--- src/rtl/alu_operand_stage.sv ---
// alu_operand_stage: forwarding, load-use hazard detection and registered ALU operand select behind a valid/ready handshake
// Ports: clk/rst_n; decode side in_valid/in_ready, alu_src, sign_ext, rs/rt with rs_data/rt_data, imm16, shamt;
// forwarding fwd_ex_*/fwd_mem_*; load hazard ex_load_pending/ex_load_reg; flush; ALU side out_valid/out_ready,
// op_a/op_b, illegal; stall_count saturating hazard-stall counter.
module alu_operand_stage #(
  parameter int WIDTH   = 32,
  parameter int SHAMT_W = 5,
  parameter int CNT_W   = 16
) (
  input  logic               clk,
  input  logic               rst_n,
  input  logic               in_valid,
  output logic               in_ready,
  input  logic [2:0]         alu_src,
  input  logic               sign_ext,
  input  logic [4:0]         rs,
  input  logic [4:0]         rt,
  input  logic [WIDTH-1:0]   rs_data,
  input  logic [WIDTH-1:0]   rt_data,
  input  logic [15:0]        imm16,
  input  logic [SHAMT_W-1:0] shamt,
  input  logic               fwd_ex_wr,
  input  logic               fwd_mem_wr,
  input  logic [4:0]         fwd_ex_reg,
  input  logic [4:0]         fwd_mem_reg,
  input  logic [WIDTH-1:0]   fwd_ex_data,
  input  logic [WIDTH-1:0]   fwd_mem_data,
  input  logic               ex_load_pending,
  input  logic [4:0]         ex_load_reg,
  input  logic               flush,
  output logic               out_valid,
  input  logic               out_ready,
  output logic [WIDTH-1:0]   op_a,
  output logic [WIDTH-1:0]   op_b,
  output logic               illegal,
  output logic [CNT_W-1:0]   stall_count
);
  logic [WIDTH-1:0] fa, fb, sx16, sel_a, sel_b;
  logic use_rs, use_rt, hazard, accept, sel_ill;
  always_comb begin
    fa = (rs != 5'd0 && fwd_ex_wr && fwd_ex_reg == rs) ? fwd_ex_data :
         (rs != 5'd0 && fwd_mem_wr && fwd_mem_reg == rs) ? fwd_mem_data : rs_data;
    fb = (rt != 5'd0 && fwd_ex_wr && fwd_ex_reg == rt) ? fwd_ex_data :
         (rt != 5'd0 && fwd_mem_wr && fwd_mem_reg == rt) ? fwd_mem_data : rt_data;
    use_rs = alu_src == 3'd0 || alu_src == 3'd1 || alu_src == 3'd4;
    use_rt = alu_src == 3'd0 || alu_src == 3'd3 || alu_src == 3'd4;
    hazard = ex_load_pending && ex_load_reg != 5'd0 &&
             ((use_rs && ex_load_reg == rs) || (use_rt && ex_load_reg == rt));
    in_ready = rst_n && !flush && !hazard && (!out_valid || out_ready);
    accept = in_valid && in_ready;
    sx16 = {{(WIDTH-16){imm16[15]}}, imm16};
    sel_ill = alu_src > 3'd4;
    sel_a = (alu_src == 3'd0 || alu_src == 3'd1) ? fa :
            (alu_src == 3'd3 || alu_src == 3'd4) ? fb : '0;
    sel_b = alu_src == 3'd0 ? fb :
            alu_src == 3'd1 ? (sign_ext ? sx16 : WIDTH'(imm16)) :
            alu_src == 3'd2 ? sx16 << 16 :
            alu_src == 3'd3 ? WIDTH'(shamt) :
            alu_src == 3'd4 ? WIDTH'(fa[SHAMT_W-1:0]) : '0;
  end
  always_ff @(posedge clk or negedge rst_n) begin
    if (!rst_n) begin
      out_valid   <= 1'b0;
      op_a        <= '0;
      op_b        <= '0;
      illegal     <= 1'b0;
      stall_count <= '0;
    end else begin
      if (flush) out_valid <= 1'b0;
      else if (accept) begin
        out_valid <= 1'b1;
        op_a      <= sel_a;
        op_b      <= sel_b;
        illegal   <= sel_ill;
      end else if (out_ready) out_valid <= 1'b0;
      if (in_valid && hazard && !flush && stall_count != '1) stall_count <= stall_count + 1'b1;
    end
  end
endmodule

--- config.mk ---
export PLATFORM = asap7
export DESIGN_NAME = alu_operand_stage
export DESIGN_NICKNAME = d
export VERILOG_FILES = /design/src/rtl/alu_operand_stage.sv
export SDC_FILE = /design/constraint.sdc
export NUM_CORES = 1
export LEC_CHECK = 0
export BUFFER_PORTS_ARGS = -buffer_cell BUFx2_ASAP7_75t_R
export CAP_MARGIN = 20
export CORE_ASPECT_RATIO = 0.75
export CORE_MARGIN = 1.2
export CORE_UTILIZATION = 48
export CORNER = TC
export DETAILED_ROUTE_END_ITERATION = 8
export PLACE_DENSITY = 0.8
export SETUP_SLACK_MARGIN = 5.0
export SKIP_CTS_REPAIR_TIMING = 1
export SYNTH_ARGS = -nofsm -noshare
export SYNTH_HDL_FRONTEND = slang
export SYNTH_SLANG_ARGS = --single-unit
--- constraint.sdc ---
# times in ps, capacitances in fF
create_clock -name clk -period 335 [get_ports clk]
set_input_delay 0 -clock clk [delete_from_list [all_inputs] [get_ports clk]]
set_output_delay 0 -clock clk [all_outputs]
set_load 3 [all_outputs]
--- asap7_excerpts/config.mk ---
# Some lines of asap7/config.mk
# A value set with ?= is a default, which the design's own settings replace.
export DONT_USE_CELLS          = *x1p*_ASAP7* *xp*_ASAP7*
export DONT_USE_CELLS          += SDF* ICG*
export PLACE_DENSITY ?= 0.60
export MIN_ROUTING_LAYER       ?= M2
export MIN_CLK_ROUTING_LAYER   ?= M4
export MAX_ROUTING_LAYER       ?= M7
--- asap7_excerpts/tech.lef ---
# Some lines of asap7/lef/asap7_tech_1x_201209.lef
LAYER M1
  TYPE ROUTING ;
  DIRECTION VERTICAL ;
  PITCH 0.036 ;
  WIDTH 0.018 ;
END M1
LAYER M2
  TYPE ROUTING ;
  DIRECTION HORIZONTAL ;
  WIDTH 0.018 ;
  PITCH 0.045 0.036 ;
END M2
LAYER M3
  TYPE ROUTING ;
  DIRECTION VERTICAL ;
  PITCH 0.036 ;
  WIDTH 0.018 ;
END M3
LAYER M4
  TYPE ROUTING ;
  DIRECTION HORIZONTAL ;
  PITCH 0.048 ;
  WIDTH 0.024 ;
END M4
LAYER M5
  TYPE ROUTING ;
  DIRECTION VERTICAL ;
  PITCH 0.048 ;
  WIDTH 0.024 ;
END M5
LAYER M6
  TYPE ROUTING ;
  DIRECTION HORIZONTAL ;
  PITCH 0.064 ;
  WIDTH 0.032 ;
END M6
LAYER M7
  TYPE ROUTING ;
  DIRECTION VERTICAL ;
  PITCH 0.064 ;
  WIDTH 0.032 ;
  TYPE ROUTING ;
  DIRECTION VERTICAL ;
END M7
# Some lines of asap7/lef/asap7sc7p5t_28_R_1x_220121a.lef
SITE asap7sc7p5t
  CLASS CORE ;
  SIZE 0.054 BY 0.270 ;
END asap7sc7p5t
--- asap7_excerpts/setRC.tcl ---
# Some lines of asap7/setRC.tcl
# Resistance in kohm and capacitance in fF, per um of wire. Final timing uses extracted values instead.
set_layer_rc -layer M2 -resistance 4.62311E-02 -capacitance 1.84542E-01
set_layer_rc -layer M3 -resistance 3.63251E-02 -capacitance 1.53955E-01
set_layer_rc -layer M4 -resistance 2.03083E-02 -capacitance 1.89434E-01
set_layer_rc -layer M5 -resistance 1.93005E-02 -capacitance 1.71593E-01
set_layer_rc -layer M6 -resistance 1.18619E-02 -capacitance 1.76146E-01
set_layer_rc -layer M7 -resistance 1.25311E-02 -capacitance 1.47030E-01
set_wire_rc -signal -resistance 3.23151E-02 -capacitance 1.73323E-01
set_wire_rc -clock -resistance 5.13971E-02 -capacitance 1.44549E-01
--- asap7_excerpts/cells.lib ---
/* An excerpt, not the whole library; the values are those that the flow read. Cells: for some kinds
   of gate, the type with the most total area after synthesis of the first run. It also covers part
   of the worst setup path after layout of the first run. Delay tables are given for some arcs of
   that path, cut to the rows and columns near its slews and loads. Where several tables fit an
   arc's edges, the slowest sets its delay; tables that set no delay on this path are left out.
   Further tables are examples, with their first few index points only. All files have the units and
   conditions of the first. Everything else is left out. */
/* asap7/lib/NLDM/asap7sc7p5t_AO_RVT_TT_nldm_211120.lib.gz */
library (asap7sc7p5t_AO_RVT_TT_nldm_211120) {
  delay_model : table_lookup;
  capacitive_load_unit (1,ff);
  leakage_power_unit : "1pW";
  time_unit : "1ps";
  voltage_unit : "1V";
  input_threshold_pct_fall : 50;
  input_threshold_pct_rise : 50;
  nom_temperature : 25;
  nom_voltage : 0.7;
  output_threshold_pct_fall : 50;
  output_threshold_pct_rise : 50;
  slew_lower_threshold_pct_fall : 10;
  slew_lower_threshold_pct_rise : 10;
  slew_upper_threshold_pct_fall : 90;
  slew_upper_threshold_pct_rise : 90;
  operating_conditions (PVT_0P7V_25C) {
    process : 1;
    temperature : 25;
    voltage : 0.7;
  }
  cell (AO221x1_ASAP7_75t_R) {
    area : 0.1458;
    leakage_power () {
      value : 116.07;
    }
    pin (Y) {
      direction : output;
      function : "(A1 * A2) + (B1 * B2) + (C)";
      max_capacitance : 46.08;
    }
    pin (A1) {
      direction : input;
      capacitance : 0.47191;
    }
    pin (A2) {
      direction : input;
      capacitance : 0.437606;
    }
    pin (B1) {
      direction : input;
      capacitance : 0.517836;
    }
    pin (B2) {
      direction : input;
      capacitance : 0.484954;
    }
    pin (C) {
      direction : input;
      capacitance : 0.481658;
    }
  }
}
/* asap7/lib/NLDM/asap7sc7p5t_OA_RVT_TT_nldm_211120.lib.gz */
library (asap7sc7p5t_OA_RVT_TT_nldm_211120) {
  lu_table_template (delay_template_7x7_x1) {
    variable_1 : input_net_transition;
    variable_2 : total_output_net_capacitance;
  }
  cell (OA211x2_ASAP7_75t_R) {
    area : 0.11664;
    pin (Y) {
      direction : output;
      function : "(A1 * B * C) + (A2 * B * C)";
      max_capacitance : 92.16;
      timing () {
        related_pin : "B";
        timing_sense : positive_unate;
        timing_type : combinational;
        when : "(A1 * !A2 * C)";
        cell_fall (delay_template_7x7_x1) {
          index_1 ("10, 20, 40");
          index_2 ("5.76, 11.52");
          values ( \
            "47.0865, 58.0509", \
            "50.4735, 61.4356", \
            "58.0642, 69.0769" \
          );
        }
      }
    }
    pin (A1) {
      direction : input;
      capacitance : 0.488092;
    }
    pin (A2) {
      direction : input;
      capacitance : 0.516908;
    }
    pin (B) {
      direction : input;
      capacitance : 0.393812;
    }
    pin (C) {
      direction : input;
      capacitance : 0.404454;
    }
  }
  cell (OA21x2_ASAP7_75t_R) {
    area : 0.10206;
    leakage_power () {
      value : 177.822;
    }
    pin (Y) {
      direction : output;
      function : "(A1 * B) + (A2 * B)";
      max_capacitance : 92.16;
    }
    pin (A1) {
      direction : input;
      capacitance : 0.554684;
    }
    pin (A2) {
      direction : input;
      capacitance : 0.584891;
    }
    pin (B) {
      direction : input;
      capacitance : 0.572654;
    }
  }
}
/* asap7/lib/NLDM/asap7sc7p5t_SEQ_RVT_TT_nldm_220123.lib */
library (asap7sc7p5t_SEQ_RVT_TT_nldm_220123) {
  lu_table_template (delay_template_7x7) {
    variable_1 : input_net_transition;
    variable_2 : total_output_net_capacitance;
  }
  power_lut_template (passive_power_template_7x1) {
    variable_1 : input_transition_time;
  }
  cell (DFFASRHQNx1_ASAP7_75t_R) {
    area : 0.37908;
    leakage_power () {
      value : 288.555;
    }
    pin (QN) {
      direction : output;
      function : "IQN";
      max_capacitance : 46.08;
      timing () {
        related_pin : "CLK";
        timing_sense : non_unate;
        timing_type : rising_edge;
        cell_fall (delay_template_7x7) {
          index_1 ("20, 40");
          index_2 ("0.72, 1.44, 2.88");
          values ( \
            "57.3852, 63.2169, 72.3062", \
            "63.0432, 68.8819, 77.9739" \
          );
        }
      }
    }
    pin (CLK) {
      direction : input;
      capacitance : 0.462899;
      internal_power () {
        when : "(!D * !RESETN * !SETN * !QN)";
        rise_power (passive_power_template_7x1) {
          index_1 ("5, 10");
          values ( \
            "0.267014, 0.264108" \
          );
        }
      }
    }
    pin (D) {
      direction : input;
      capacitance : 0.561679;
    }
    pin (RESETN) {
      direction : input;
      capacitance : 0.73979;
    }
    pin (SETN) {
      direction : input;
      capacitance : 1.07945;
    }
    ff (IQN,IQNN) {
      clear : "!SETN";
      clocked_on : "CLK";
      next_state : "!D";
      preset : "!RESETN";
    }
  }
}
/* asap7/lib/NLDM/asap7sc7p5t_SIMPLE_RVT_TT_nldm_211120.lib.gz */
library (asap7sc7p5t_SIMPLE_RVT_TT_nldm_211120) {
  lu_table_template (delay_template_7x7_x1) {
    variable_1 : input_net_transition;
    variable_2 : total_output_net_capacitance;
  }
  cell (AND3x1_ASAP7_75t_R) {
    area : 0.08748;
    leakage_power () {
      value : 100.76;
    }
    pin (Y) {
      direction : output;
      function : "(A * B * C)";
      max_capacitance : 46.08;
    }
    pin (A) {
      direction : input;
      capacitance : 0.589755;
    }
    pin (B) {
      direction : input;
      capacitance : 0.553015;
    }
    pin (C) {
      direction : input;
      capacitance : 0.55229;
    }
  }
  cell (AND4x2_ASAP7_75t_R) {
    area : 0.11664;
    pin (Y) {
      direction : output;
      function : "(A * B * C * D)";
      max_capacitance : 92.16;
      timing () {
        related_pin : "D";
        timing_sense : positive_unate;
        timing_type : combinational;
        cell_fall (delay_template_7x7_x1) {
          index_1 ("40, 80");
          index_2 ("1.44, 2.88");
          values ( \
            "30.5664, 33.6247", \
            "39.774, 43.0429" \
          );
        }
      }
    }
    pin (A) {
      direction : input;
      capacitance : 0.594102;
    }
    pin (B) {
      direction : input;
      capacitance : 0.551155;
    }
    pin (C) {
      direction : input;
      capacitance : 0.548683;
    }
    pin (D) {
      direction : input;
      capacitance : 0.565816;
    }
  }
  cell (OR3x1_ASAP7_75t_R) {
    area : 0.08748;
    pin (Y) {
      direction : output;
      function : "(A) + (B) + (C)";
      max_capacitance : 46.08;
      timing () {
        related_pin : "B";
        timing_sense : positive_unate;
        timing_type : combinational;
        cell_fall (delay_template_7x7_x1) {
          index_1 ("10, 20, 40");
          index_2 ("0.72, 1.44, 2.88");
          values ( \
            "28.5706, 32.1562, 38.094", \
            "30.9661, 34.5532, 40.4876", \
            "35.4464, 39.0772, 45.0603" \
          );
        }
      }
    }
    pin (A) {
      direction : input;
      capacitance : 0.591509;
    }
    pin (B) {
      direction : input;
      capacitance : 0.553062;
    }
    pin (C) {
      direction : input;
      capacitance : 0.553348;
    }
  }
  cell (XNOR2x2_ASAP7_75t_R) {
    area : 0.16038;
    leakage_power () {
      value : 236.537;
    }
    pin (Y) {
      direction : output;
      function : "(A * B) + (!A * !B)";
      max_capacitance : 92.16;
      timing () {
        related_pin : "B";
        timing_sense : negative_unate;
        timing_type : combinational;
        when : "!A";
        cell_rise (delay_template_7x7_x1) {
          index_1 ("5, 10");
          index_2 ("1.44, 2.88");
          values ( \
            "28.2009, 31.5034", \
            "29.7374, 33.0178" \
          );
        }
      }
    }
    pin (A) {
      direction : input;
      capacitance : 0.972655;
    }
    pin (B) {
      direction : input;
      capacitance : 0.940348;
    }
  }
}
## Word-level counts from Yosys, hierarchy flattened

Cells that the tools add are included.

- $add $sub $neg: 1
- Multipliers: 0
- Div/mod/pow operators: 0
- Order comparisons: 1
- Equal/unequal tests: 11
- Shifts and indexed selects: 0
- Multiplexer cells: 15
- Bitwise logic cells: 1
- Reduce and logical (&&, ||, !) cells: 35

Operator list:

| operator | number |
|---|---|
| $mux 32 | 10 |
| $eq 5x5->1 | 6 |
| $logic_and 1x1->1 | 19 |
| $add 16x1->16 const B | 1 |
| $ne 16x16->1 const B | 1 |
| $reduce_bool 5->1 | 3 |
| $mux 5 | 2 |
| $logic_or 1x1->1 | 7 |
| $eq 3x2->1 const B | 2 |
| $eq 3x1->1 const B | 1 |
| $eq 3x3->1 const B | 1 |
| $gt 3x3->1 const B | 1 |
| $logic_not 1->1 | 3 |
| $logic_not 3->1 | 1 |
| $mux 1 | 3 |
| $reduce_bool 3->1 | 1 |
| $reduce_and 2->1 | 1 |
| $not 1->1 | 1 |

- Register bits: 82
- Bits in latches: 0
- Bits in writable memories: 0
- Memory bits (read-only): 0
- Input port bits: 186
- Output and inout bits: 83
- Word-level logic and storage cells: 69
- Memories kept: 0

## Depth between registers and ports, before layout

Gate-level depths: netlist of the first run.

- Word-level depth: 12
- Mapped depth: 8

## Least setup slack after synthesis of the first run

No wires, ideal clock.

- Path type: reg-to-reg
- From: register stall_count[3]
- To: register stall_count[13]
- Library setup time: 28.3 ps
- Arrival: 304.4 ps
- Required time: 306.7 ps
- Setup slack: 2.3 ps
- Cell stages (with the launch flop): 8
- Cell sequence: DFFASRHQNx1 > OR5x1 > OR3x1 > OA211x2 > OA211x2 > BUFx6f > NAND3x1 > XNOR2x1

- Longest elaborated chain between the ends: 2

Ends and longest elaborated chain:

| element | RTL line | text |
|---|---|---|
| start, declared | 36 | `output logic [CNT_W-1:0] stall_count` |
| start signal, assigned | 76 | `if (in_valid && hazard && !flush && stall_count != '1) stall_count <= stall_count + 1'b1;` |
| branches (longest 2 deep; another with $add 16x1->16) | - |  |

Several ways; the timed one is not identified.
A chain may end at the register's enable or synchronous reset.

## Worst setup path after layout of the first run

- From: register stall_count[0]
- To: register stall_count[10]

The elaborated chain is that of the path after synthesis.

## Use of the excerpt's cells after synthesis of the first run

Instances and area:

| cell type | number | area of all instances (sq um) |
|---|---|---|
| DFFASRHQNx1 | 82 | 31.085 |
| OA21x2 | 103 | 10.512 |
| AO221x1 | 65 | 9.477 |
| AND3x1 | 74 | 6.474 |
| XNOR2x2 | 30 | 4.811 |
| OA211x2 | 30 | 3.499 |
| OR3x1 | 20 | 1.750 |
| AND4x2 | 3 | 0.350 |
| types not in the excerpt (32) | 402 | 36.246 |
| all cells | 809 | 104.203 |

## Worst setup path after layout of the first run, arc by arc

Extracted parasitics: loads include the wires, and delays are computed at the effective capacitance, not at the whole load.

- Path type: reg-to-reg
- Launch clock arrival: 66.2 ps

Arc by arc:

| cell type | timing arc | transitions | input wire delay (ps) | slew at the input (ps) | fanout | load (fF) | cell delay (ps) |
|---|---|---|---|---|---|---|---|
| DFFASRHQNx1 | CLK->QN | rise->fall | 0.0 | 27.9 | 2 | 1.49 | 65.7 |
| OR5x1 | D->Y | fall->fall | 0.1 | 28.0 | 2 | 1.74 | 55.2 |
| OR3x1 | B->Y | fall->fall | 0.1 | 24.0 | 2 | 1.87 | 37.2 |
| OA211x2 | A1->Y | fall->fall | 0.1 | 20.2 | 2 | 1.38 | 35.1 |
| OA211x2 | B->Y | fall->fall | 0.2 | 15.1 | 7 | 9.44 | 55.4 |
| AND4x2 | D->Y | fall->fall | 0.7 | 44.2 | 1 | 1.02 | 30.6 |
| XNOR2x2 | B->Y | fall->rise | 0.1 | 8.7 | 1 | 0.64 | 27.5 |

- Arrival: 374.3 ps
- Required time: 384.4 ps
- Setup slack: 10.0 ps

==> results of run 1 <==
synthesized netlist by cell type, types with 7 or more instances:
master	number	area share [%]
OA21x2	103	10
INVx1	98	4.1
DFFASRHQNx1	82	30
AND3x1	74	6.2
AO21x1	72	6.0
AO221x1	65	9.1
BUFx2	63	4.4
AO22x1	30	3.8
OA211x2	30	3.4
XNOR2x2	30	4.6
OR3x1	20	1.7
AND2x2	19	1.6
OR2x2	19	1.6
AO32x1	18	2.0
XNOR2x1	9	1.5
AOI22x1	8	1.1
BUFx3	7	0.59
stage by stage:
step	hold slack (ps)	area (um^2)
after floorplan	-21.2	108
after global placement	-6.15	128
after detailed placement	-6.10	128
after CTS	-82.6	130
after global routing	0.0473	139
final	1.09	139
layout by cell type, fill, tap and decap left out, types with 2 or more instances in the layout:
master,n
TIEHIx1,82
AO22x1,30
AOI22x1,8
AOI211x1,5
XNOR2x2,30
BUFx4,9
AO22x2,3
NAND3x2,2
OR5x1,5
NOR2x1,6
AO221x1,65
OA211x2,31
AND2x2,19
BUFx3,36
OA31x2,6
AND4x1,6
AND3x1,74
AND4x2,3
AO32x1,18
INVx1,98
OR4x1,3
OR2x2,19
BUFx6f,6
AO21x1,72
AOI221x1,2
DFFASRHQNx1,82
NAND2x1,5
XOR2x2,2
BUFx2,388
OR3x1,20
OA21x2,103
XNOR2x1,9
power by group:
group,switching [W],internal [W],total [W]
clock network,0.000109,0.0000719,0.000181
registers,0.0000190,0.000314,0.000333
logic,0.000269,0.000268,0.000537
area by class of cell:
class                   instances  area, um^2  share of cell area, %
multi-input cells             554        63.2                   45.5
repair buffers                428        32.2                   23.2
flip-flops and latches         82        31.1                   22.4
inverters                      98        4.29                   3.09
tie cells                      82        3.59                   2.58
well taps                      92        2.68                   1.93
clock buffers                  12        1.24                  0.892
clock inverters                 4       0.627                  0.451
flip-flops by register name, indices dropped and copies added, names as in the netlist:
signal       cells
out_valid        1
stall_count     16
op_b            32
op_a            32
illegal          1
critical path: stages (launching register included):
cell and delay [ps]:
DFFASRHQNx1 66, OR5x1 55, OR3x1 37, OA211x2 35
OA211x2 55, AND4x2 31, XNOR2x2 28
per-layer routing:
layer	vias up	wire length, um	global-route usage, %
M7	-	0	0
M6	0	1	0
M5	2	126	3.51
M4	164	724	7.50
M3	1232	1480	22.6
M2	5527	1200	32.6
M1	3804	-	-
worst max-delay path by stage:
| stage | from | endpoint | depth (start not counted) | slack (ps) |
|---|---|---|---|---|
| 3_5_place_dp | stall_count[0]$_DFFE_PN0P_ | stall_count[8]$_DFFE_PN0P_ | 6 | 9 |
| 5_1_grt | stall_count[4]$_DFFE_PN0P_ | stall_count[10]$_DFFE_PN0P_ | 6 | 5 |
| 6_report | stall_count[0]$_DFFE_PN0P_ | stall_count[10]$_DFFE_PN0P_ | 6 | 10 |
| 2_1_floorplan | stall_count[0]$_DFFE_PN0P_ | stall_count[12]$_DFFE_PN0P_ | 7 | 4 |
| 3_3_place_gp | stall_count[4]$_DFFE_PN0P_ | stall_count[8]$_DFFE_PN0P_ | 6 | 9 |
| 4_1_cts | stall_count[0]$_DFFE_PN0P_ | stall_count[10]$_DFFE_PN0P_ | 6 | 3 |
cell families (layout without fill, tap and decap cells):
kind of cell,Yosys count,in the layout,synth area share [%]
buf+inv,173,542,9.70
compound gates,346,347,39.1
other cells,1,82,0.0420
xor+xnor,41,41,6.44
flops,82,82,29.8
simple gates,166,166,14.9
==> results.txt, run 1 <==
- Number of design-rule violations left by the first detailed-router iteration: around 350
* Post-synth cell types: 40
- Pre-antenna DRT Iters: 5
* Worst setup path category: reg2reg
- After detailed routing, the average wire length per cell comes to ~2.6 um.
- Core occupancy in the finished layout: between 60 and 70%
- Summing every instance area after synthesis gives 104 um^2.
- Buffers placed on the I/O ports in this run total between 200 and 300.
- Using the TritonRoute via totals, the vias-per-cell ratio works out to 7.94.
- The worst register-to-register path ends at stall_count[10]$_DFFE_PN0P_.
- The die covers between 200 and 300 um^2.
- Total of warnings raised by yosys: 1
- Post-synthesis to final-layout area growth: 33.3%
- The flow ran to the end, and the final reports show no timing, DRC or antenna violations.
* Maximum clock rate: 3080 MHz
- Final setup vio count: 0
* Clock input transition at the sequential cells of the worst setup and hold paths: around 28 ps
- The post-route netlist has about 53% of its cells at a drive strength greater than 1.
* Static power due to leakage: between 100 and 150 nW
- After technology mapping, the gate count stands at 809.
* Slack of the worst reg-to-reg path: between 10 and 15 ps
* Power Density: between 7000 and 8000 nW/um^2
- For this design, the sink count on the clock tree is 82.
- The clock period could shrink to around 320 ps.
- The floorplan step set the die height to approximately 15 um.
- Post-route setup TNS: 0 ps
- DR DRC count: 0
- Peak VDD IR: about 2.1 mV
- Site row count: 46
- The region available for standard cell placement spans roughly 210 um^2.
- Total detailed-routing wirelength: roughly 3500 um
- Across the run, the number of max-cap violations was 0.
- The clock passes through at most 2 buffers.
- Number of inserted diodes: 0
- Clock tree from TritonCTS: done
- Residual antenna-violating net count after detailed routing: 0
- Relative slew slack: between 40% and 50%
* HPWL reported at the end of detailed placement: around 2600 um
- The worst setup path is captured at a flop.
- In this run the clock root is driven by a BUFx4.
- A synthesized cell averages approximately 0.13 um^2.
- Clock latency reported for the late side of the worst-skew pair: ~66 ps
* Hold Violations, Final: 0
- Setup slack closes at between 10 and 15 ps.
- Global Route Usage Sum: a little over an eighth
- The startpoint identified for the worst register-to-register timing path is stall_count[0]$_DFFE_PN0P_.
* Startpoint type of the worst setup path: flop
- Max Fanout on Critical Path: 7
- Number of levels the H-tree was split into: 3
- Gpl congestion: roughly 0.6
- Number of CTS-inserted buffers: 9
- Worst Max-Slew Pin Slew: 162 ps
- Placed cell count: between 1,000 and 1,500
- Horizontal extent of the die: 19.4 um
- The worst hold path passes through 4 cells.
* Required time at the worst-slack endpoint: 384 ps
* Residual overflow from global routing: 0
* Final worst clock skew: 4.37 ps
- NumNets Final: between 1,000 and 1,500
- After filler insertion, the fill cell instance count of the layout stands at 1,120.
- The final route contains ~11,000 vias.
* Period Utilization, post-route: approximately 97%
- The path class of the tightest hold or removal check is in2reg.
* Placement Setup Slack: just under 9 ps
- For the worst flop-to-flop path, the logic depth is 6.
- Sequential elements use between 20% and 30% of the synthesized area.
- Starting utilization of the core area: 49.5%
- ~270 I/O pins were placed.
* Arrival time reported for the critical path endpoint: 374 ps
- Number of global-route vias before repair: 8,782
* Final slew viol count: 0
- Count of non-filler cells in the finished layout: about 1,400
- The design draws between 0.001 and 0.0015 W.
- For hold timing, the worst endpoint is op_a[26]$_DFFE_PN0P_.
- Setup repair after global routing left no endpoint under its margin.
* Hold Startpoint: fwd_ex_data[26]
- Predominant post-synthesis flop cell: DFFASRHQNx1
* Flip-flop and latch count after synthesis: a little over 80
* Pin count of the biggest net entering global routing: between 80 and 90
- After synthesis, the share of flip-flops with an asynchronous set or reset is 100%.
* Wire length of the first global-routing pass: approximately 5000 um
(Power assumes the default switching activity.)
==> inputs of run 2 (changes only) <==
- ABC_AREA: default -> 1
- CORE_UTILIZATION: 48 -> 49
- PLACE_DENSITY: 0.8 -> 0.79
==> run 2 against run 1 <==
The flow now finishes with violations (negative hold slack); non-clock buffer count increased by 162; synthesized cell count rose by 23%; sequential share of layout area down 3.9 points; register-to-register slack improved by 12 ps; die area is 12% higher; clock skew hardly changed; fmax grew 3.9%; first-iteration DRC count decreased by 31%; worst hold slack got worse by 22 ps; count of clock-buffer cells in the layout shrank 1; utilization up 4.2 points; sequential cell count unchanged; largest cell class unchanged.
==> results.txt, run 2 <==
* Number of inserted diodes: 0 (unchanged)
- The area of the mapped netlist is 121 um^2 (+16%).
- Starting utilization of the core area: 50.6% (+1.1 points)
- The kind of cell with the highest combined delay along the critical path is simple AND/OR/NAND/NOR gates.
* Detailed-route wire length per cell: 2.09 um (-20%)
* Placement Setup Slack: 13.0 ps (+4.29 ps)
- By startpoint and endpoint, the worst setup path is classified as reg2reg.
- Async set-or-reset flop fraction in the synthesized netlist: 100% (unchanged)
* Arrival time reported for the critical path endpoint: 377 ps (+3 ps)
* Length of routed wiring on M2: 1190 um (about the same)
- The post-route clock skew came to 4.37 ps (+0.000700 ps).
* Wire length of the first global-routing pass: 4990 um (+0.48%)
- CP max stage delay: 73 ps (+8 ps)
* Post-route setup TNS: 0 ps (unchanged)
* Static power due to leakage: 138 nW (+30%)
- The total power divided by cell area was 6250 nW/um^2 (-17%).
* Sum of buffers and inverters on the critical path: 1 (+1)
- The ratio of routed vias to standard cells came to 6.75 (-15%).
- The share of layout cells above drive strength 1 was 48.9% (-3.9 points).
- Area of all sequential standard cells: 31.1 um^2 (unchanged)
* Global Route M4 Usage: 5.28% (-2.2 points)
- Most crowded layer after global routing: M2
- The number of DRC violations after detailed-routing iteration 0 came to 244 (-31%).
- The post-detailed-route count of antenna-violating nets came to 0 (unchanged).
- Largest area contributor in the synthesized netlist: DFFASRHQNx1
- The final setup violation count is 0 (unchanged).
- Relative slew slack: 47.1% (-2.3 points)
- Leaving out fill and tap cells, the most frequent cell in the layout is BUFx2.
* Setup repair after global routing missed its margin: false
- Number of levels the H-tree was split into: 3 (unchanged)
- The clock sink count is 82 (unchanged).
* Leading cell type by number of instances after synthesis: AOI21x1
- Cell repeated most along the worst path: NAND2x1
- The slowest stage of the critical path is the DFFASRHQNx1 cell.
- Flip-flop and latch count after synthesis: 82 (unchanged)
* Peak VDD IR: 3.00 mV (+43%)
* # fillers: 1,209 (+7.9%)
- The final worst-path setup slack was 22.4 ps (+12.3 ps).
- The clock tree buffer depth came to 2 (unchanged).
- Walking the worst path, the cells encountered are NOR2x1 -> AND3x4 -> NAND2x1 -> OR3x2 -> NOR2x1 -> NAND2x1 -> NAND2x1 -> BUFx3 -> OAI21x1.
- In the layout the commonest cells are BUFx2, AOI21x1, INVx1.
- Clock tree from TritonCTS: done
- The pin count of the biggest net entering global routing was 83 (+1.2%).
* Hold Violations, Final: 40 (+40)
* Quantity of I/O buffers inserted on ports: 268 (unchanged)
- The count of warnings emitted by yosys was 1 (unchanged).
* Count of non-filler cells in the finished layout: 1,721 (+27%)
- The highest net fanout along the worst path was 10 (+3).
- The total number of vias came to 11,620 (+8.3%).
- The number of detailed-route iterations in the first pass came to 4 (-1).
* Area of the core region: 239 um^2 (+14%)
- Clock latency reported for the late side of the worst-skew pair: 67 ps (about the same)
- The synthesized area divided by synthesized cell count came to 0.122 um^2 (-5.6%).
- The distinct cell type count after synthesis came to 30 (-25%).
* Biggest registers after layout: op_a x32, op_b x32, stall_count x16
- The area of the die came to 329 um^2 (+12%).
* Ports: 269 (unchanged)
- The M3 track utilization from global routing came to 21.1% (-1.5 points).
- Required time at the worst-slack endpoint: 400 ps (+15 ps)
* Maximum clock rate: 3200 MHz (+3.9%)
* Residual overflow from global routing: 0 (unchanged)
- The post-route DRC violation count was 0 (unchanged).
* Horizontal extent of the die: 20.6 um (+5.9%)
* Clock input transition at the sequential cells of the worst setup and hold paths: 29 ps (about the same)
* Hold Startpoint: out_ready
- The die height was 16.0 um (+5.6%).
* Footprint of the multi-input gates: 78.1 um^2 (+23%)
- The routability-driven placement congestion ratio was 0.590 (+1.0%).
* Startpoint type of the worst setup path: flop
* Failing checks: negative hold slack
- The total length of routed wires is 3600 um (+2.1%).
* Period Utilization, post-route: 93.3% (-3.7 points)
- Synth Instances: 996 (+23%)
* Placed cell count: 1,417 (+17%)
- The estimated wirelength of the detail-placed design was 2610 um (-1.1%).
* Sequential-to-total area share from yosys stat: 25.7% (-4.2 points)
- The post-route minimum period is 313 ps (-12.3 ps).
- The final worst hold slack was -21.4 ps (-22.5 ps).
* Critical Path End Type: flop
- The area growth from synthesis to layout is 38.5%.
* M4 wire length: 538 um (-26%)
* M2 Usage GRT: 27.6% (-4.9 points)
* Detailed-routed wire length on M3: 1690 um (+14%)
- Site row count: 49 (+6.5%)
* Number of CTS-inserted buffers: 9 (unchanged)
* NumNets Final: 1,804 (+25%)
- Max Cap Violations: 0 (unchanged)
- The final-report max-slew violation count came to 0 (unchanged).
* Number of global-route vias before repair: 9,616 (+9.5%)
- By count the netlist is led by AOI21x1, INVx1, NAND2x1.
- The share of the synthesized area in the top cell type is 25.7% (-4.2 points).
- Predominant post-synthesis flop cell: DFFASRHQNx1
- Biggest area contributors in the synthesized netlist: DFFASRHQNx1, AOI21x1, OAI21x1
- Outcome: complete, but fails checks
- Clk root buf: BUFx4
- Worst Max-Slew Pin Slew: 169 ps (+7.27 ps)
* Global Route Usage Sum: 11.7% (-1.7 points)
* Reg-to-Reg Start: stall_count[1]$_DFFE_PN0P_
* Critical Path Source: stall_count[1]$_DFFE_PN0P_
- The path class of the tightest hold or removal check is in2reg.
-- run 2: cell types whose count changed after synthesis, sizes merged, moves of 42 or more --
cell / delta
OAI21: +109
NAND2: +123
AND2: +64
OA21: -53
AOI21: +155
NOR2: +42
AO21: -64
AO221: -65
-- run 2: area by class of cell --
cell class                 instances  share of cell area [%]
tie                               82                    2.14
inverter                         135                    3.63
clock buffer                      11                   0.773
clock inverter                     5                   0.452
tap                               98                    1.70
timing repair buffer             590                    26.3
multi-input combinational        718                    46.5
sequential                        82                    18.5
-- run 2: kinds of logic after synthesis --
kind of cell	Yosys count	synth area share, %
AOI/OAI and AO/OA	329	31.0
xor gates and xnor gates	38	5.03
DFF	82	25.7
other	1	0.0361
buffers and inverters	195	9.88
and+or+nand+nor	351	28.4
-- run 2: worst paths after layout --
| path | to | slack, ps | depth (start not counted) |
|---|---|---|---|
| worst max-delay path | stall_count[4]$_DFFE_PN0P_ | 22 | 9 |
| worst min-delay path | out_valid$_DFFE_PN0P_ | -21 | 4 |
| worst max register to register | stall_count[4]$_DFFE_PN0P_ | 22 | 9 |
| worst min register to register | op_a[0]$_DFFE_PN0P_ | 71 | 2 |
| max in group asynchronous | op_a[29]$_DFFE_PN0P_ | 207 | 7 |
| min in group asynchronous | out_valid$_DFFE_PN0P_ | 8 | 6 |
-- run 2: routing by layer --
metal	vias up	share of wire (%)
M1	4386	-
M2	6062	33
M3	994	47
M4	178	15
M5	0	5.0
M6	0	0
M7	-	0
-- run 2: through the flow --
stage / util (%) / area [um^2] / power, W
2_1_floorplan: - / 125 / 0.000625
3_3_place_gp: 60.5 / 145 / 0.000759
3_5_place_dp: 60.5 / 145 / 0.000764
4_1_cts: 61.3 / 147 / 0.000959
5_1_grt: 70.1 / 168 / 0.00108
6_report: 70.1 / 168 / 0.00105
-- run 2: worst register-to-register path: cells and delay by family (launching register included) --
kind,cells,stage delay [ps]
simple gates,7,184
flops,1,73
buf+inv,1,36
compound gates,1,17
-- run 2: power breakdown --
| part | total, W | internal, W | leakage, nW | switching [W] |
|---|---|---|---|---|
| logic | 0.000531 | 0.000259 | 122 | 0.000272 |
| registers | 0.000318 | 0.000290 | 13.9 | 0.0000282 |
| clock network | 0.000199 | 0.0000809 | 2.31 | 0.000118 |
==> inputs of run 3 (changes only) <==
- CORE_UTILIZATION: 49 -> 55
- PLACE_DENSITY: 0.79 -> 0.84
- clock period: 335 -> 328 ps (I/O delays scaled with it)
==> run 3 against run 2 <==
The run still ends with negative hold slack unresolved; clock skew rose by 0.25 ps; clock power shrank 4%; setup slack lost 22 ps; first-iteration DRC count shrank 49%; via count rose by 1.5%; global-route usage increased by 1.1 points; non-clock buffer count decreased by 2; sequential power grew 2%; fmax shrank 4.5%; utilization up 7.5 points; final cell count is 0.35% lower; power rose by 1.1%; highest routed layer unchanged.
==> results.txt, run 3 (synthesis gave the netlist of run 2 again) <==
* Quantity of I/O buffers inserted on ports: 268 (unchanged)
- Vias after detailed routing: 11,797 (+1.5%)
* HPWL reported at the end of detailed placement: 2560 um (-2.1%)
- Maximum clock rate: 3060 MHz (-4.5%)
- The number of inserted diodes is 0 (unchanged).
- Global Route Usage Sum: 12.9% (+1.1 points)
- Length of routed wiring on M2: 1140 um (-4.5%)
- Clock tree from TritonCTS: done
* Hold Violations, Final: 35 (-13%)
- The final worst hold slack came to -25.7 ps (-4.33 ps).
* Site row count: 47 (-4.1%)
* Period Utilization, post-route: 99.8% (+6.4 points)
- The slowest stage of the critical path belongs to the cell DFFASRHQNx1.
* Clk root buf: BUFx4
- Pre-antenna DRT Iters: 4 (unchanged)
- The M4 wire length came to 542 um (+0.74%).
* Gpl congestion: 0.588 (-0.37%)
- The worst endpoint required time came to 380 ps (-19 ps).
* Vertical die dimension: 15.3 um (-4.8%)
- The maximum resistive drop on vdd was 2.82 mV (-6.0%).
- Critical Path End Type: flop
- Max Cap Violations: 0 (unchanged)
* Share of cells above drive strength 1: 48.9% (-0.063 points)
- The clock insertion delay at the later pin of the skew report came to 67 ps (about the same).
- Horizontal extent of the die: 19.5 um (-5.0%)
* Cell repeated most along the worst path: AOI21x1
- The final non-filler cell area is 168 um^2 (+0.17%).
- CP max stage delay: 66 ps (-8 ps)
- The relative slew slack is 35.3% (-12 points).
- Critical-path cell list: NOR2x1 -> OR3x1 -> AOI21x1 -> NAND2x2 -> BUFx24 -> AND2x2 -> AOI21x1 -> BUFx2
- Outcome: complete, but fails checks
* Maximum count of clock buffers along a single path: 2 (unchanged)
- The static power due to leakage came to 140 nW (+1.3%).
- The post-route DRC violation count was 0 (unchanged).
- The clock sink count came to 82 (unchanged).
- The wire length on M3 was 1840 um (+8.8%).
- Clock input transition at the sequential cells of the worst setup and hold paths: 30 ps (about the same)
* Final setup vio count: 0 (unchanged)
- Max Fanout on Critical Path: 56 (+46)
- Worst hold path class: in2reg
- The number of ports placed on the die boundary came to 269 (unchanged).
- Area of all sequential standard cells: 31.1 um^2 (unchanged)
- The post-route minimum period is 327 ps (+14.6 ps).
- In the layout the commonest cells are BUFx2, AOI21x1, INVx1.
* Number of levels the H-tree was split into: 3 (unchanged)
- # fillers: 1,001 (-17%)
- Power Density: 6310 nW/um^2 (+0.91%)
* Pin count of the biggest net entering global routing: 66 (-20%)
- The largest registers in the layout are op_a x32, op_b x32, stall_count x16.
- Final slew viol count: 0 (unchanged)
* Footprint of the multi-input gates: 78.1 um^2 (about the same)
- Die Outline Area: 298 um^2 (-9.5%)
* Most frequent standard cell in the layout excluding fill and tap cells: BUFx2
- The total cell area at the placement stage came to 145 um^2 (+0.22%).
- The total length of routed wires is 3700 um (+2.8%).
- Arrival time reported for the critical path endpoint: 380 ps (+2 ps)
* Number of global-route vias before repair: 9,344 (-2.8%)
- The pin slew with the least headroom to its limit was 207 ps (+37.7 ps).
* NumNets Final: 1,802 (-0.11%)
- Starting utilization of the core area: 55.9% (+5.3 points)
- Setup repair after global routing missed its margin: false
- The checks that failed: negative hold slack.
- Area of the core region: 217 um^2 (-9.5%)
- The post-route clock skew came to 4.62 ps (+0.252 ps).
- Worst setup path category: reg2reg
- The number of DRC violations after detailed-routing iteration 0 is 125 (-49%).
* Startpoint type of the worst setup path: flop
* Ratio of routed vias to standard cells: 6.88 (+1.9%)
- The sum of overflow across all layers after global routing is 0 (unchanged).
* Detailed-route wire length per cell: 2.16 um (+3.2%)
- Relative to the synthesized area, the layout overhead comes to 38.7%.
- The number of buffers created by CTS was 9 (unchanged).
- The first-pass GRT wire length is 4870 um (-2.5%).
* Residual antenna-violating net count after detailed routing: 0 (unchanged)
- The setup TNS after final layout came to 0 ps (unchanged).
==> run 3: layout make-up <==
class	count	area share [%]
flip-flops and latches	82	18.5
multi-input cells	718	46.5
well taps	94	1.63
clock inverters	4	0.364
inverters	135	3.63
clock buffers	12	0.755
repair buffers	588	26.5
tie cells	82	2.13
==> run 3: layer usage <==
layer | GRT usage [%] | vias to the layer above | share of wire, %
M7 | 0 | - | 0
M6 | 0 | 0 | 0
M5 | 4.51 | 0 | 4.9
M4 | 4.94 | 193 | 15
M3 | 23.8 | 1074 | 50
M2 | 30.0 | 6148 | 31
M1 | - | 4382 | -
==> run 3: worst paths after layout <==
check | startpoint | to | slack (ps) | cells past startpoint
worst min register to register | op_a[14]$_DFFE_PN0P_ | op_a[14]$_DFFE_PN0P_ | 69 | 2
worst max-delay path | out_valid$_DFFE_PN0P_ | op_b[14]$_DFFE_PN0P_ | 0.8 | 8
max in group asynchronous | rst_n | op_b[28]$_DFFE_PN0P_ | 241 | 5
worst min-delay path | fwd_ex_data[14] | op_a[14]$_DFFE_PN0P_ | -26 | 4
worst max register to register | out_valid$_DFFE_PN0P_ | op_b[14]$_DFFE_PN0P_ | 0.8 | 8
min in group asynchronous | rst_n | op_b[25]$_DFFE_PN0P_ | 4 | 5
==> run 3: report_power, final <==
part	switching [W]	leakage [nW]	internal [W]
combinational	0.000282	124	0.000263
clock	0.000115	2.02	0.0000756
sequential	0.0000275	13.9	0.000296
==> run 3: worst max-delay path: cells and delay by family (launching register included) <==
family | cells | cell delay [ps]
buffers and inverters | 2 | 53
AOI/OAI and AO/OA | 2 | 37
and+or+nand+nor | 4 | 118
DFF | 1 | 66
==> run 3: per-stage QoR <==
| step | setup slack (ps) | power (W) | utilization (%) | cells | hold slack (ps) |
|---|---|---|---|---|---|
| final | 0.773 | 0.00106 | 77.6 | 1715 | -25.7 |
| after floorplan | 8.96 | 0.000639 | - | 1077 | -21.2 |
| after global placement | 21.2 | 0.000775 | 67.0 | 1410 | 7.25 |
| after global routing | 5.70 | 0.00109 | 77.6 | 1715 | -28.0 |
| after detailed placement | 12.3 | 0.000780 | 67.0 | 1410 | 7.12 |
| after CTS | 13.0 | 0.000964 | 67.8 | 1426 | -70.6 |
